$ cat config.mk
export PLATFORM = asap7
export DESIGN_NAME = uart_txd_arb_flat
export DESIGN_NICKNAME = d
export VERILOG_FILES = /design/src/rtl/uart_txd_arb_if.sv /design/src/rtl/uart_txd_arb.sv /design/src/flat_wrapper.sv
export SDC_FILE = /design/constraint.sdc
export NUM_CORES = 1
export LEC_CHECK = 0
export ABC_AREA = 1
export ABC_CLOCK_PERIOD_IN_PS = 228
export BUFFER_PORTS_ARGS = -buffer_cell BUFx2_ASAP7_75t_R
export CORE_MARGIN = 2.5
export CORE_UTILIZATION = 52
export CORNER = BC
export CTS_CLUSTER_SIZE = 25
export DETAILED_ROUTE_END_ITERATION = 6
export PLACE_DENSITY = 0.78
export SETUP_SLACK_MARGIN = 2.0
export SLEW_MARGIN = 40
export SYNTH_ARGS = -nofsm -noshare
export SYNTH_HDL_FRONTEND = slang
export SYNTH_SLANG_ARGS = --single-unit
$ cat constraint.sdc
# times in ps, capacitances in fF
create_clock -name clk -period 228 [get_ports clk]
set_input_delay 11.4 -clock clk [delete_from_list [all_inputs] [get_ports clk]]
set_output_delay 11.4 -clock clk [all_outputs]
set_load 2 [all_outputs]
$ cat src/rtl/uart_txd_arb_if.sv
`default_nettype none
// ============================================================================
// Module   : uart_txd_arb_if
// Brief    : Request/grant and byte-level TX handshake bundle for uart_txd_arb.
// Revision : 1.0
// ============================================================================
interface uart_txd_arb_if;
    logic        req0;
    logic [23:0] payload0;
    logic        req1;
    logic [23:0] payload1;
    logic        grant0;
    logic        grant1;
    logic        tx_start;
    logic [7:0]  tx_data;
    logic        tx_done;
    logic        busy;
    logic        frame_done;
    logic        err;

    // Environment side: requesters plus the UART TX core.
    modport master (
        output req0, payload0, req1, payload1, tx_done,
        input  grant0, grant1, tx_start, tx_data, busy, frame_done, err
    );

    // Arbiter side.
    modport slave (
        input  req0, payload0, req1, payload1, tx_done,
        output grant0, grant1, tx_start, tx_data, busy, frame_done, err
    );
endinterface
`default_nettype wire

$ cat src/rtl/uart_txd_arb.sv
`default_nettype none
// ============================================================================
// Module   : uart_txd_arb
// Brief    : Round-robin sharing of one UART TX between two requesters, each
//            grant sent as an 8-byte frame FF F0 A0 p2 p1 p0 0D 0A.
// Revision : 1.0
// ============================================================================
module uart_txd_arb #(
    parameter int TIMEOUT = 100000,
    parameter int TMO_W   = 17
) (
    input  logic          clk,
    input  logic          rst,
    uart_txd_arb_if.slave bus
);

    localparam logic [7:0]       c_SYNC0   = 8'hFF;
    localparam logic [7:0]       c_SYNC1   = 8'hF0;
    localparam logic [7:0]       c_SYNC2   = 8'hA0;
    localparam logic [7:0]       c_CR      = 8'h0D;
    localparam logic [7:0]       c_LF      = 8'h0A;
    localparam logic [2:0]       c_LAST    = 3'd7;
    localparam logic [TMO_W-1:0] c_TIMEOUT = TMO_W'(TIMEOUT);

    typedef enum logic [1:0] {
        S_IDLE = 2'd0,
        S_WAIT = 2'd1,
        S_DONE = 2'd2
    } state_t;

    state_t           r_state;
    logic [2:0]       r_idx;
    logic [TMO_W-1:0] r_wdog;
    logic             r_last_grant;
    logic [23:0]      r_payload;
    logic             r_grant0;
    logic             r_grant1;
    logic             r_tx_start;
    logic [7:0]       r_tx_data;
    logic             r_busy;
    logic             r_frame_done;
    logic             r_err;

    state_t           w_state_nxt;
    logic [2:0]       w_idx_nxt;
    logic [TMO_W-1:0] w_wdog_nxt;
    logic             w_last_nxt;
    logic [23:0]      w_payload_nxt;
    logic             w_grant0_nxt;
    logic             w_grant1_nxt;
    logic             w_tx_start_nxt;
    logic [7:0]       w_tx_data_nxt;
    logic             w_busy_nxt;
    logic             w_frame_done_nxt;
    logic             w_err_nxt;

    logic             w_pick0;
    logic             w_pick1;
    logic [2:0]       w_idx_inc;
    logic [TMO_W-1:0] w_wdog_inc;

    function automatic logic [7:0] f_frame_byte(input logic [2:0] idx,
                                                input logic [23:0] pl);
        logic [7:0] b;
        case (idx)
            3'd0:    b = c_SYNC0;
            3'd1:    b = c_SYNC1;
            3'd2:    b = c_SYNC2;
            3'd3:    b = pl[23:16];
            3'd4:    b = pl[15:8];
            3'd5:    b = pl[7:0];
            3'd6:    b = c_CR;
            default: b = c_LF;
        endcase
        return b;
    endfunction

    // On a tie the requester that did not win last time is served.
    assign w_pick0    = bus.req0 & (~bus.req1 | r_last_grant);
    assign w_pick1    = bus.req1 & ~w_pick0;
    assign w_idx_inc  = r_idx + 3'd1;
    assign w_wdog_inc = r_wdog + TMO_W'(1);

    always_ff @(posedge clk) begin
        if (rst) begin
            r_state      <= S_IDLE;
            r_idx        <= 3'd0;
            r_wdog       <= '0;
            r_last_grant <= 1'b1;
            r_payload    <= 24'h000000;
            r_grant0     <= 1'b0;
            r_grant1     <= 1'b0;
            r_tx_start   <= 1'b0;
            r_tx_data    <= 8'h00;
            r_busy       <= 1'b0;
            r_frame_done <= 1'b0;
            r_err        <= 1'b0;
        end else begin
            r_state      <= w_state_nxt;
            r_idx        <= w_idx_nxt;
            r_wdog       <= w_wdog_nxt;
            r_last_grant <= w_last_nxt;
            r_payload    <= w_payload_nxt;
            r_grant0     <= w_grant0_nxt;
            r_grant1     <= w_grant1_nxt;
            r_tx_start   <= w_tx_start_nxt;
            r_tx_data    <= w_tx_data_nxt;
            r_busy       <= w_busy_nxt;
            r_frame_done <= w_frame_done_nxt;
            r_err        <= w_err_nxt;
        end
    end

    always_comb begin
        w_state_nxt      = r_state;
        w_idx_nxt        = r_idx;
        w_wdog_nxt       = r_wdog;
        w_last_nxt       = r_last_grant;
        w_payload_nxt    = r_payload;
        w_grant0_nxt     = 1'b0;
        w_grant1_nxt     = 1'b0;
        w_tx_start_nxt   = 1'b0;
        w_tx_data_nxt    = r_tx_data;
        w_busy_nxt       = r_busy;
        w_frame_done_nxt = 1'b0;
        w_err_nxt        = 1'b0;

        case (r_state)
            S_IDLE: begin
                if (w_pick0 || w_pick1) begin
                    w_grant0_nxt   = w_pick0;
                    w_grant1_nxt   = w_pick1;
                    w_last_nxt     = w_pick1;
                    w_payload_nxt  = w_pick0 ? bus.payload0 : bus.payload1;
                    w_idx_nxt      = 3'd0;
                    w_wdog_nxt     = '0;
                    w_tx_start_nxt = 1'b1;
                    w_tx_data_nxt  = f_frame_byte(3'd0, w_payload_nxt);
                    w_busy_nxt     = 1'b1;
                    w_state_nxt    = S_WAIT;
                end
            end

            S_WAIT: begin
                // A completion in the expiry cycle still counts as on time.
                if (bus.tx_done) begin
                    if (r_idx == c_LAST) begin
                        w_frame_done_nxt = 1'b1;
                        w_state_nxt      = S_DONE;
                    end else begin
                        w_idx_nxt      = w_idx_inc;
                        w_tx_start_nxt = 1'b1;
                        w_tx_data_nxt  = f_frame_byte(w_idx_inc, r_payload);
                        w_wdog_nxt     = '0;
                    end
                end else if (w_wdog_inc == c_TIMEOUT) begin
                    w_err_nxt   = 1'b1;
                    w_state_nxt = S_DONE;
                end else begin
                    w_wdog_nxt = w_wdog_inc;
                end
            end

            S_DONE: begin
                w_busy_nxt  = 1'b0;
                w_idx_nxt   = 3'd0;
                w_wdog_nxt  = '0;
                w_state_nxt = S_IDLE;
            end

            default: begin
                w_busy_nxt  = 1'b0;
                w_state_nxt = S_IDLE;
            end
        endcase
    end

    assign bus.grant0     = r_grant0;
    assign bus.grant1     = r_grant1;
    assign bus.tx_start   = r_tx_start;
    assign bus.tx_data    = r_tx_data;
    assign bus.busy       = r_busy;
    assign bus.frame_done = r_frame_done;
    assign bus.err        = r_err;

endmodule
`default_nettype wire

$ cat src/flat_wrapper.sv
// flat-port wrapper written by rule: the top's interface ports become plain ports
module uart_txd_arb_flat 
#(
    parameter int TIMEOUT = 100000,
    parameter int TMO_W   = 17
)
  (clk, rst, bus_req0, bus_payload0, bus_req1, bus_payload1, bus_tx_done, bus_grant0, bus_grant1, bus_tx_start, bus_tx_data, bus_busy, bus_frame_done, bus_err);
  uart_txd_arb_if bus_i ();
  input  logic clk;
  input  logic rst;
  input wire logic [$bits(bus_i.req0)-1:0] bus_req0;
  input wire logic [$bits(bus_i.payload0)-1:0] bus_payload0;
  input wire logic [$bits(bus_i.req1)-1:0] bus_req1;
  input wire logic [$bits(bus_i.payload1)-1:0] bus_payload1;
  input wire logic [$bits(bus_i.tx_done)-1:0] bus_tx_done;
  output wire logic [$bits(bus_i.grant0)-1:0] bus_grant0;
  output wire logic [$bits(bus_i.grant1)-1:0] bus_grant1;
  output wire logic [$bits(bus_i.tx_start)-1:0] bus_tx_start;
  output wire logic [$bits(bus_i.tx_data)-1:0] bus_tx_data;
  output wire logic [$bits(bus_i.busy)-1:0] bus_busy;
  output wire logic [$bits(bus_i.frame_done)-1:0] bus_frame_done;
  output wire logic [$bits(bus_i.err)-1:0] bus_err;
  assign bus_i.req0 = bus_req0;
  assign bus_i.payload0 = bus_payload0;
  assign bus_i.req1 = bus_req1;
  assign bus_i.payload1 = bus_payload1;
  assign bus_i.tx_done = bus_tx_done;
  assign bus_grant0 = bus_i.grant0;
  assign bus_grant1 = bus_i.grant1;
  assign bus_tx_start = bus_i.tx_start;
  assign bus_tx_data = bus_i.tx_data;
  assign bus_busy = bus_i.busy;
  assign bus_frame_done = bus_i.frame_done;
  assign bus_err = bus_i.err;
  uart_txd_arb #(.TIMEOUT(TIMEOUT), .TMO_W(TMO_W)) u_core (.clk(clk), .rst(rst), .bus(bus_i));
endmodule
* After elaboration in Yosys (flattened, before gate mapping)
Index checks and enable logic that the tools add are counted.
** Word-level totals
- Flip-flop bits (word level) :: 61
- Input bits :: 53
- Logic and storage cells :: 82
** Operators by class
- Add/subtract/negate cells :: 2
- Equality and inequality tests :: 17
- Multiplexer cells :: 28
- Bitwise gates (word level) :: 9
- Reductions and logical operators :: 14
** Operator list (number)
- 17-bit 2-to-1 mux :: 4
- 8-bit one-hot mux with 7 select lines :: 1
- 17-bit one-hot mux with 3 select lines :: 1
- 24-bit 2-to-1 mux :: 1
- 8-bit 2-to-1 mux :: 3
- 17-bit by 1-bit adder with 17-bit output (second input constant) :: 1
- 17-bit == test (second input constant) :: 1
- 8-bit one-hot mux with 2 select lines :: 1
- 3-bit == test (second input constant) :: 4
- 4-bit AND reduction :: 3
- 3-bit 2-to-1 mux :: 3
- 3-bit one-hot mux with 3 select lines :: 1
- 3-bit OR reduction :: 3
- 2-bit 2-to-1 mux :: 4
- 3-bit by 2-bit == test with 1-bit output (second input constant) :: 2
- 1-bit 2-to-1 mux :: 6
- 3-bit by 2-bit inequality test with 1-bit output (second input constant) :: 2
- 3-bit inequality test (second input constant) :: 2
- 1-bit NOT :: 6
- 2-bit inequality test (second input constant) :: 2
- 1-bit one-hot mux with 2 select lines :: 2
- 2-bit one-hot mux with 2 select lines :: 1
- 2-bit AND reduction :: 2
- 3-bit by 1-bit adder with 3-bit output (second input constant) :: 1
- other kinds (12) :: 13

* Logic depth before layout (Yosys ltp)
Gate-level depths: netlist of the first run.
- Depth after elaboration :: 8
- Mapped depth :: 12
- Gate-level depth less buffers :: 11

* Least setup slack after synthesis of the first run
No wires, ideal clock.
- Path type :: flip-flop to flip-flop
- Start :: register u_core.r_wdog[0]
- End :: register u_core.r_wdog[6]
- Setup time :: 13.9 ps
- Arrival time :: 228.9 ps
- Slack :: -14.7 ps
- Stages on the path, launching flop included :: 11
- Period minus slack after synthesis :: 242.7 ps
- Cell sequence :: DFFHQNx1 NOR2x2 NAND2x2 NOR2x2 NAND3x1 XOR2x1 NAND2x2 NOR3x2 BUFx12f OAI21x1 AOI21x1
** On the way
- Cells in the longest elaborated chain, start to end :: 4
** Ends and longest elaborated chain
- start, declared :: line uart_txd_arb.sv:33 : logic [TMO_W-1:0] r_wdog;
- start signal, assigned :: line uart_txd_arb.sv:101 : r_wdog <= w_wdog_nxt;
- 17-bit by 1-bit adder with 17-bit output * :: line uart_txd_arb.sv:82 : assign w_wdog_inc = r_wdog + TMO_W'(1);
- 17-bit == test or 17-bit 2-to-1 mux (tied branches) :: line uart_txd_arb.sv:156 : end else if (w_wdog_inc == c_TIMEOUT) begin
- 3-bit inequality test (no line) or 17-bit 2-to-1 mux (tied branches)
- 4-bit AND reduction (no line) or 17-bit one-hot mux with 3 select lines (tied branches)
Every way passes the cells marked *; elsewhere a longest branch is shown, timed or not. The select of a mux whose other input is x is not followed.
A chain may end at the register's enable or synchronous reset.

* Worst setup path in the final report of the first run
- Start :: register u_core.r_wdog[1]
- End :: register u_core.r_state[1]
** On the way
- Cells in the longest elaborated chain, start to end :: 4
** Ends and longest elaborated chain
- 17-bit by 1-bit adder with 17-bit output :: line uart_txd_arb.sv:82
- 17-bit == test :: line uart_txd_arb.sv:156
- 3-bit by 2-bit inequality test with 1-bit output (no line)
- 3-bit AND reduction (no line)
- end signal, assigned :: line uart_txd_arb.sv:99 : r_state <= w_state_nxt;
- end, declared :: line uart_txd_arb.sv:31 : state_t r_state;
Every way passes these cells.

==> summary.txt, run 1 <==
Route
  • Total Routed Length: 1.207 mm
  • Initial DRC count: 146
  • # DRC: 0
  • Vias/cell: approximately 6.4
  • Via Count: 4243
  • Drt pass-1 iters: 4
  • ANT nets after route: 0
  • Avg WL per Cell: ~1.8 um

Clock network
  • Clock slew at reported path FFs: about 22 ps
  • Root buffer cell: BUFx2
  • Clock tree buffer depth: 2
  • CTS tree: done
  • Clock latency on the worst-skew pair: around 45 ps
  • Total CTS buffers: 9
  • H-Tree Depth: 3
  • Clk sinks: between 60 and 70

Min path
  • Worst hold path class: in -> reg
  • Hold path startpoint: bus_payload1[21]

Power and ir drop
  • Leak pwr: 41.01 nW
  • Combinational power share: 0.302
  • Net Switching: 0.3560 mW
  • Max VDD drop: around 0.0065 V
  • Clk network pwr share: 0.267
  • Sw frac: 0.3062
  • Pint: slightly above 0.8 mW
  • Sequential Power Share: 0.431
  • Pwr Density: ~17000 nW/um2

Global route
  • Pin count of the biggest net entering global routing: 33
  • GRT Overall Usage: 0.06316
  • Global-route wire length before repair: just under 2 mm
  • Number of global-route vias before repair: ~4000
  • GRT Residual Overflow: 0

Synthesis
  • Area leader, netlist: DFFHQNx1
  • Syn nets: ~510
  • Synthesized area: 53.84 um2
  • Cells after Synth: 456
  • Synth Warn #: 1
  • Area contributors post-synth: DFFHQNx1 (33%), AO21x1 (10%), INVx1 (6.7%)
  • Register area share after synthesis: 0.3304
  • Area share of the largest cell type after synthesis: 0.3304
  • Synthesized area per cell: about 0.12 um2
  • Post-synthesis register bit count: 61
  • Synth cell types: 38

STA
  • Pin slew with the least headroom to its limit: between 60 and 70 ps
  • Final Hold Fails: 0
  • Final Skew: 3.712 ps
  • Achievable clock frequency: ~4300 MHz
  • Fin crit share: 1.013
  • Pins over their slew limit: 0
  • RSZ-0062 raised after global routing: true
  • Worst slew margin: 0.8016
  • Final worst slack: -2.879 ps
  • Period minus WS final: about 230 ps
  • Finish-stage setup viols: 11
  • Setup tns final: -11.75 ps

Placement
  • I/O Buffers: between 60 and 70
  • Post-DP HPWL: about 920 um
  • Gpl congestion: 0.5839
  • Pre-CTS setup slack: -8.300 ps

Floorplan
  • Cell Rows: 36
  • CORE AREA: roughly 98 um2
  • Chip Width: about 15 um
  • Die Area: 230.3 um2
  • Die Y: 15.18 um
  • I/O pin count: between 60 and 70
  • Starting Density: 0.5486

Outcome
  • Outcome: finished, violations left
  • Failing checks: setup timing

Setup path
  • Setup Crit Path Kind: reg -> reg
  • FF-to-FF Start: u_core.r_wdog[1]$_SDFFE_PP0P_
  • CP max stage cell: DFFHQNx1
  • Crit path launch type: flip-flop
  • Worst path required time: around 270 ps
  • Worst Setup SP: u_core.r_wdog[1]$_SDFFE_PP0P_
  • Crit-path cells: NOR2x2 -> NAND2x2 -> NOR2x2 -> BUFx6f -> NAND2x2 -> NAND3x1 -> NOR2x1 -> NAND2x2 -> OA21x2 -> NOR2x2 -> AND2x2
  • Crit. End Element: flip-flop
  • Worst-path fanout max: 7
  • Worst Path Arrival: approximately 270 ps
  • Crit-path max cell delay: roughly 48 ps

Finish
  • Fraction of layout cells with a size suffix above 1: 0.4198
  • N_diodes: 0
  • Synth-to-Final Area Change: 24.26%
  • Most frequent cells in the layout: BUFx2 (107), INVx1 (82), AO21x1 (62)
  • Most common cell after layout, fill and taps aside: BUFx2
  • FILL cells: slightly below 500
  • NumNets Final: roughly 640

Job
  • Max-cap viol count: 0
cell families (layout without fill, tap and decap cells):
logic type                after synthesis  count (layout)  synth area share
AOI/OAI and AO/OA                     161             161            0.3163
buffers and inverters                 107             237            0.1129
xor gates and xnor gates                4               4           0.01219
DFF                                    61              61            0.3304
and+or+nand+nor                       123             123            0.2283
stage by stage:
| stage | utilization | hold WS [ps] | instance area (um2) | cells | power, mW |
|---|---|---|---|---|---|
| 3_3_place_gp | 0.6263 | 35.13 | 61.47 | 602 | 0.8503 |
| 3_5_place_dp | 0.6263 | 35.33 | 61.47 | 602 | 0.8544 |
| 4_1_cts | 0.6707 | 0.03468 | 65.83 | 646 | 1.161 |
| 2_1_floorplan | - | 11.94 | 53.98 | 456 | 0.7972 |
| 6_report | 0.6817 | 3.075 | 66.91 | 658 | 1.163 |
| 5_1_grt | 0.6817 | 0.6536 | 66.91 | 658 | 1.197 |
cell usage after synthesis, drive strengths merged:
| cell type | count |
|---|---|
| AND2 | 21 |
| AND3 | 7 |
| AND4 | 2 |
| AND5 | 1 |
| AO21 | 62 |
| AO22 | 1 |
| AO221 | 2 |
| AO32 | 1 |
| AOI21 | 29 |
| AOI211 | 1 |
| BUF | 24 |
| DFFHQN | 61 |
| INV | 83 |
| NAND2 | 28 |
| NAND3 | 4 |
| NOR2 | 43 |
| NOR3 | 2 |
| OA21 | 10 |
| OA211 | 31 |
| OA22 | 2 |
| OAI21 | 22 |
| OR2 | 1 |
| OR3 | 1 |
| OR4 | 13 |
| XOR2 | 4 |
final timing paths:
kind / endpoint / slack (ps) / cells after the start
worst max-delay path: u_core.r_state[1]$_SDFFE_PP0P_ / -3 / 11
worst min-delay path: u_core.r_payload[21]$_SDFFE_PP0P_ / 3 / 3
worst max register to register: u_core.r_state[1]$_SDFFE_PP0P_ / -3 / 11
worst min register to register: u_core.bus.tx_data[5]$_SDFFE_PP0P_ / 41 / 1
final cells by class:
cell class	instances	area, um2	share of cell area
sequential	61	17.80	0.2661
timing repair buffer	139	11.04	0.1650
clock buffer	13	1.516	0.02266
clock inverter	2	0.1458	0.002179
multi-input combinational	288	30.66	0.4583
inverter	83	3.645	0.05448
tap	72	2.100	0.03138
flip-flops by register name, summed over array words and instances (netlist names):
register and count:
u_core.bus.tx_start 1, u_core.bus.err 1, u_core.bus.grant0 1, u_core.bus.grant1 1
u_core.bus.frame_done 1, u_core.r_wdog 17, u_core.r_last_grant 1, u_core.bus.tx_data 8
u_core.r_payload 24, u_core.r_state 2, u_core.bus.busy 1, u_core.r_idx 3
power by group through the flow:
stage	clock network (mW)	logic, mW	registers (mW)
global placement	0	0.334	0.516
global route	0.324	0.369	0.504
detailed placement	0	0.338	0.517
finish	0.311	0.351	0.501
floorplan	0	0.285	0.512
CTS	0.312	0.349	0.501
what timing repair did:
| action | in CTS | in global routing |
|---|---|---|
| setup buffers | 6 | 3 |
| setup endpoints to repair | 19 | 20 |
| cloned | 0 | 1 |
| resized for setup | 5 | 3 |
| hold endpoints to repair | 30 | 8 |
| hold buffers | 23 | 8 |
| pin swaps | 10 | 29 |
layer usage:
metal	wire length, um	share of wire	GRT usage	up-vias
M1	-	-	-	1759
M2	486	0.40	0.1423	2210
M3	515	0.43	0.1113	240
M4	162	0.13	0.03645	34
M5	44	0.036	0.02021	0
M6	0	0	0	0
M7	0	0	0	-
critical path, delay by kind of cell, from the launching register on:
family                 cells  cell delay (ps)
AND/OR/NAND/NOR            9              123
AO/OA/AOI/OAI              1               30
buffers and inverters      1               18
flip-flops                 1               48
Note: power is estimated with default switching activity, not from simulation.
==> inputs of run 2 (changes only) <==
- ABC_CLOCK_PERIOD_IN_PS: 228 -> 255
- CORE_UTILIZATION: 52 -> 58
- PLACE_DENSITY: 0.78 -> 0.83
- clock period: 228 -> 255 ps (I/O delays scaled with it)
==> run 2 against run 1 <==
Effect of this change: maximum frequency is 6.2% lower; the flow now finishes without violations; sequential share of layout area is 1.4 points higher; die area shrank 7.0%; clock skew increased by 0.53 ps; wire length down 2.8%; global-route usage up 0.25 points; first-iteration DRC count decreased by 23%; core utilization grew 4.4 points.
==> summary.txt, run 2 (same netlist as run 1, synthesis figures left out) <==
STA
  • Achievable clock frequency: 4063 MHz (-6.2%)
  • Period minus WS final: 246.1 ps (+15.24 ps)
  • Pin slew with the least headroom to its limit: 142.4 ps (+78.88 ps)
  • Final Skew: 4.242 ps (+0.5306 ps)
  • Final worst slack: 8.885 ps (+11.76 ps)
  • Final Hold Fails: 0 (unchanged)
  • Pins over their slew limit: 0 (unchanged)
  • Finish-stage setup viols: 0 (-11)
  • Fin crit share: 0.9652 (-0.04747)
  • Setup tns final: 0 ps (+11.75 ps)
  • Worst slew margin: 0.5551 (-0.2465)
  • RSZ-0062 raised after global routing: false

Route
  • Routed M4 length: 162 um (unchanged)
  • Total Routed Length: 1.173 mm (-2.8%)
  • M3 WL: 512 um (-0.58%)
  • Initial DRC count: 112 (-23%)
  • # DRC: 0 (unchanged)
  • Via Count: 4149 (-2.2%)
  • Drt pass-1 iters: 4 (unchanged)
  • Vias/cell: 6.703 (+3.9%)
  • ANT nets after route: 0 (unchanged)
  • Avg WL per Cell: 1.895 um (+3.3%)
  • WL M2: 435 um (-10%)

Global route
  • Pin count of the biggest net entering global routing: 33 (unchanged)
  • Number of global-route vias before repair: 3867 (-3.2%)
  • GRT Overall Usage: 0.06567 (+0.002506)
  • GRT Residual Overflow: 0 (unchanged)
  • Global-route wire length before repair: 1.850 mm (-3.9%)

Finish
  • NumNets Final: 599 (-5.7%)
  • Most common cell after layout, fill and taps aside: BUFx2
  • Biggest register: u_core.r_payload
  • Synth-to-Final Area Change: 18.20%
  • Fraction of layout cells with a size suffix above 1: 0.3702 (-0.04956)
  • Finished Layout Cells: 619 (-5.9%)
  • Most frequent cells in the layout: BUFx2 (99), INVx1 (83), AO21x1 (62)
  • Largest register FFs: 24 (unchanged)
  • Fin area: 63.64 um2 (-4.9%)
  • N_diodes: 0 (unchanged)
  • FILL cells: 469 (-2.7%)

Job
  • Max-cap viol count: 0 (unchanged)

Clock network
  • Clock tree buffer depth: 2 (unchanged)
  • Root buffer cell: BUFx2
  • Clock slew at reported path FFs: 27 ps (+5 ps)
  • Clock latency on the worst-skew pair: 46 ps (+2 ps)
  • CTS tree: done
  • H-Tree Depth: 3 (unchanged)
  • Total CTS buffers: 9 (unchanged)
  • Clk sinks: 61 (unchanged)

Floorplan
  • Die Y: 14.64 um (-3.6%)
  • Starting Density: 0.6137 (+0.06509)
  • I/O pin count: 67 (unchanged)
  • Cell Rows: 34 (-5.6%)
  • Chip Width: 14.64 um (-3.6%)
  • CORE AREA: 87.74 um2 (-11%)
  • Die Area: 214.2 um2 (-7.0%)

Setup path
  • Setup Crit Path Kind: reg -> reg
  • Worst path required time: 293 ps (+28 ps)
  • Crit. End Element: flip-flop
  • Worst-path fanout max: 7 (unchanged)
  • R2R cell count: 9 (-2)
  • Worst Path Arrival: 284 ps (+16 ps)
  • Crit path launch type: flip-flop

Placement
  • I/O Buffers: 66 (unchanged)
  • Gpl congestion: 0.5897 (+0.99%)
  • Pre-CTS setup slack: 7.382 ps (+15.68 ps)
  • Placement Cell Area: 59.38 um2 (-3.4%)
  • Cell Count Post-Placement: 579 (-3.8%)
  • Post-DP HPWL: 896.5 um (-2.7%)

Min path
  • Hold Path Depth: 3 (unchanged)
  • Worst hold path class: in -> reg

Power and ir drop
  • Pwr Density: 17890 nW/um2 (+3.0%)
  • Max VDD drop: 0.007093 V (+8.5%)
  • Leak pwr: 36.96 nW (-9.9%)

Outcome
  • Outcome: finished clean
==> run 2: what timing repair did <==
action                                  CTS  global route
setup buffers                             0             1
resized for setup                         0             2
endpoints found under the setup margin    0            14
hold buffers                             17             6
endpoints found under the hold margin    19             6
==> run 2: worst paths after layout <==
| kind | from | endpoint | slack [ps] |
|---|---|---|---|
| worst max-delay path | u_core.r_wdog[1]$_SDFFE_PP0P_ | u_core.r_state[1]$_SDFFE_PP0P_ | 9 |
| worst min register to register | u_core.bus.tx_data[5]$_SDFFE_PP0P_ | u_core.bus.tx_data[5]$_SDFFE_PP0P_ | 41 |
| worst min-delay path | bus_payload1[6] | u_core.r_payload[6]$_SDFFE_PP0P_ | 0.9 |
| worst max register to register | u_core.r_wdog[1]$_SDFFE_PP0P_ | u_core.r_state[1]$_SDFFE_PP0P_ | 9 |
==> run 2: worst max-delay path: stages (launching register included) <==
cell	delay [ps]
DFFHQNx2	53
NOR2x2	19
NAND2x2	20
NOR2x2	21
NAND3x1	22
XOR2x1	26
NAND2x2	11
OA21x2	29
NOR2x1	15
AND2x2	16
==> run 2: per-stage QoR <==
stage               hold WS [ps]    util  total power, mW
finish                    0.8831  0.7253            1.139
global route             0.07365  0.7253            1.169
CTS                       0.1167  0.7185            1.136
detailed placement         35.96  0.6768           0.7604
global placement           36.32  0.6768           0.7566
floorplan                  13.29       -           0.7116
==> run 2: where the power goes <==
group	switching (mW)	internal [mW]	total (mW)	leakage (nW)
clock network	0.144	0.238	0.382	2.13
registers	0.0267	0.422	0.449	9.89
logic	0.156	0.151	0.307	24.9
==> run 2: layout make-up <==
cell class	count	area, um2	share of cell area
Multi-Input combinational cell	288	30.03	0.4719
Sequential cell	61	17.80	0.2797
Timing Repair Buffer	103	7.771	0.1221
Inverter	83	3.630	0.05704
Clock buffer	14	2.274	0.03574
Tap cell	68	1.983	0.03116
Clock inverter	2	0.1458	0.002291
==> run 2: layer usage <==
metal  share of wire  up-vias  track usage
M7                 0        -            0
M6                 0        0            0
M5             0.054        0      0.02743
M4              0.14       43      0.03433
M3              0.44      271       0.1139
M2              0.37     2146       0.1479
M1                 -     1689            -
==> inputs of run 3 (changes only) <==
- RECOVER_POWER: unset -> 100
==> run 3 against run 2 <==
Effect of this change: first-iteration DRC count fell by 2.7%; clock skew barely moved; hold slack improved by 0.064 ps; count of clock-buffer cells in the layout did not move; critical path depth did not move; final cell count did not move; clock power barely moved; non-clock buffer count did not move.
==> summary.txt, run 3 (same netlist as run 1, synthesis figures left out) <==
Finish
  • Biggest register: u_core.r_payload
  • Largest register FFs: 24 (unchanged)
  • FILL cells: 469 (unchanged)
  • Area occupied by multi-input gates: 30.03 um2 (unchanged)
  • Reg area: 17.80 um2 (unchanged)
  • Most frequent cells in the layout: BUFx2 (102), INVx1 (83), AO21x1 (62)
  • NumNets Final: 599 (unchanged)
  • Fraction of layout cells with a size suffix above 1: 0.3702 (unchanged)
  • Synth-to-Final Area Change: 18.12% (about the same)
  • N_diodes: 0 (unchanged)
  • Most common cell after layout, fill and taps aside: BUFx2

Floorplan
  • Die Y: 14.64 um (unchanged)
  • Die Area: 214.2 um2 (unchanged)
  • CORE AREA: 87.74 um2 (unchanged)
  • I/O pin count: 67 (unchanged)
  • Starting Density: 0.6137 (unchanged)
  • Chip Width: 14.64 um (unchanged)
  • Cell Rows: 34 (unchanged)

Placement
  • I/O Buffers: 66 (unchanged)
  • Post-DP HPWL: 896.5 um (unchanged)
  • Gpl congestion: 0.5897 (unchanged)

Setup path
  • Worst Path Arrival: 284 ps (about the same)
  • Crit-path max cell delay: 53 ps (about the same)
  • Setup Crit Path Kind: reg -> reg
  • CP max stage cell: DFFHQNx2
  • Crit-path cells: NOR2x2 -> NAND2x2 -> NOR2x2 -> NAND3x1 -> XOR2x1 -> NAND2x2 -> OA21x2 -> NOR2x1 -> AND2x2
  • Crit path launch type: flip-flop
  • Worst-path fanout max: 7 (unchanged)
  • Worst path required time: 293 ps (about the same)
  • Crit. End Element: flip-flop

Clock network
  • Clock tree buffer depth: 2 (unchanged)
  • Total CTS buffers: 9 (unchanged)
  • Clock slew at reported path FFs: 27 ps (about the same)
  • Clock latency on the worst-skew pair: 46 ps (about the same)
  • Root buffer cell: BUFx2
  • CTS tree: done
  • Clk sinks: 61 (unchanged)
  • H-Tree Depth: 3 (unchanged)

STA
  • Achievable clock frequency: 4064 MHz (about the same)
  • Setup tns final: 0 ps (unchanged)
  • Final Hold Fails: 0 (unchanged)
  • Period minus WS final: 246.1 ps (-0.06242 ps)
  • Pin slew with the least headroom to its limit: 142.4 ps (-0.02086 ps)
  • Finish-stage setup viols: 0 (unchanged)
  • Fin crit share: 0.9649 (about the same)
  • Final Skew: 4.219 ps (-0.02271 ps)
  • Pins over their slew limit: 0 (unchanged)
  • Worst slew margin: 0.5551 (about the same)
  • RSZ-0062 raised after global routing: false

Job
  • Max-cap viol count: 0 (unchanged)

Route
  • Total Routed Length: 1.174 mm (about the same)
  • ANT nets after route: 0 (unchanged)
  • Vias/cell: 6.725 (+0.34%)
  • Drt pass-1 iters: 4 (unchanged)
  • Avg WL per Cell: 1.897 um (about the same)
  • # DRC: 0 (unchanged)
  • Initial DRC count: 109 (-2.7%)
  • Via Count: 4163 (+0.34%)

Power and ir drop
  • Max VDD drop: 0.007090 V (about the same)
  • Final Power: 1.138 mW (about the same)
  • Pwr Density: 17890 nW/um2 (about the same)
  • Leak pwr: 36.89 nW (-0.18%)

Min path
  • Worst hold path class: in -> reg

Outcome
  • Outcome: finished clean

Global route
  • Global-route wire length before repair: 1.850 mm (unchanged)
  • GRT Overall Usage: 0.06567 (unchanged)
  • GRT Residual Overflow: 0 (unchanged)
  • Pin count of the biggest net entering global routing: 33 (unchanged)
  • Number of global-route vias before repair: 3867 (unchanged)
## run 3: cell type report
class                   instances  area share
multi-input cells             288      0.4723
flip-flops and latches         61      0.2799
repair buffers                103      0.1215
inverters                      83     0.05708
clock buffers                  14     0.03576
well taps                      68     0.03118
clock inverters                 2    0.002293
## run 3: per-stage QoR
step                instances  utilization  worst slack, ps  hold slack, ps  area, um2
finish                    619       0.7248            8.947          0.9467      63.60
global route              619       0.7248            3.152         0.07365      63.60
CTS                       612       0.7185            8.327          0.1167      63.04
detailed placement        579       0.6768            7.382           35.96      59.38
global placement          579       0.6768            13.94           36.32      59.38
floorplan                 456            -            12.26           13.29      53.84
## run 3: critical path, delay by kind of cell, from the launching register on
family           cells  cell delay, ps
flip-flops           1              53
XOR/XNOR             1              26
AO/OA/AOI/OAI        1              29
AND/OR/NAND/NOR      7             125
## run 3: repair_timing
action / CTS / global route
gates resized for setup: 0 / 2
hold buffers: 17 / 6
setup buffers: 0 / 1
hold endpoints to repair: 19 / 6
endpoints found under the setup margin: 0 / 14
## run 3: final timing paths
path,from,endpoint,slack (ps),depth (start not counted)
worst min-delay path,bus_payload1[6],u_core.r_payload[6]$_SDFFE_PP0P_,0.9,3
worst min register to register,u_core.bus.tx_data[5]$_SDFFE_PP0P_,u_core.bus.tx_data[5]$_SDFFE_PP0P_,41,1
worst max-delay path,u_core.r_wdog[1]$_SDFFE_PP0P_,u_core.r_state[1]$_SDFFE_PP0P_,9,9
worst max register to register,u_core.r_wdog[1]$_SDFFE_PP0P_,u_core.r_state[1]$_SDFFE_PP0P_,9,9
## run 3: where the power goes
group	switching [mW]	internal [mW]
clock network	0.145	0.238
registers	0.0268	0.422
logic	0.156	0.150
total	0.327	0.811
## run 3: routing by layer
layer / up-vias / global-route usage / wire length, um / part of all wire
M1: 1689 / - / - / -
M2: 2150 / 0.1479 / 437 / 0.37
M3: 281 / 0.1139 / 510 / 0.43
M4: 43 / 0.03433 / 163 / 0.14
M5: 0 / 0.02743 / 63 / 0.054
M6: 0 / 0 / 0 / 0
M7: - / 0 / 0 / 0
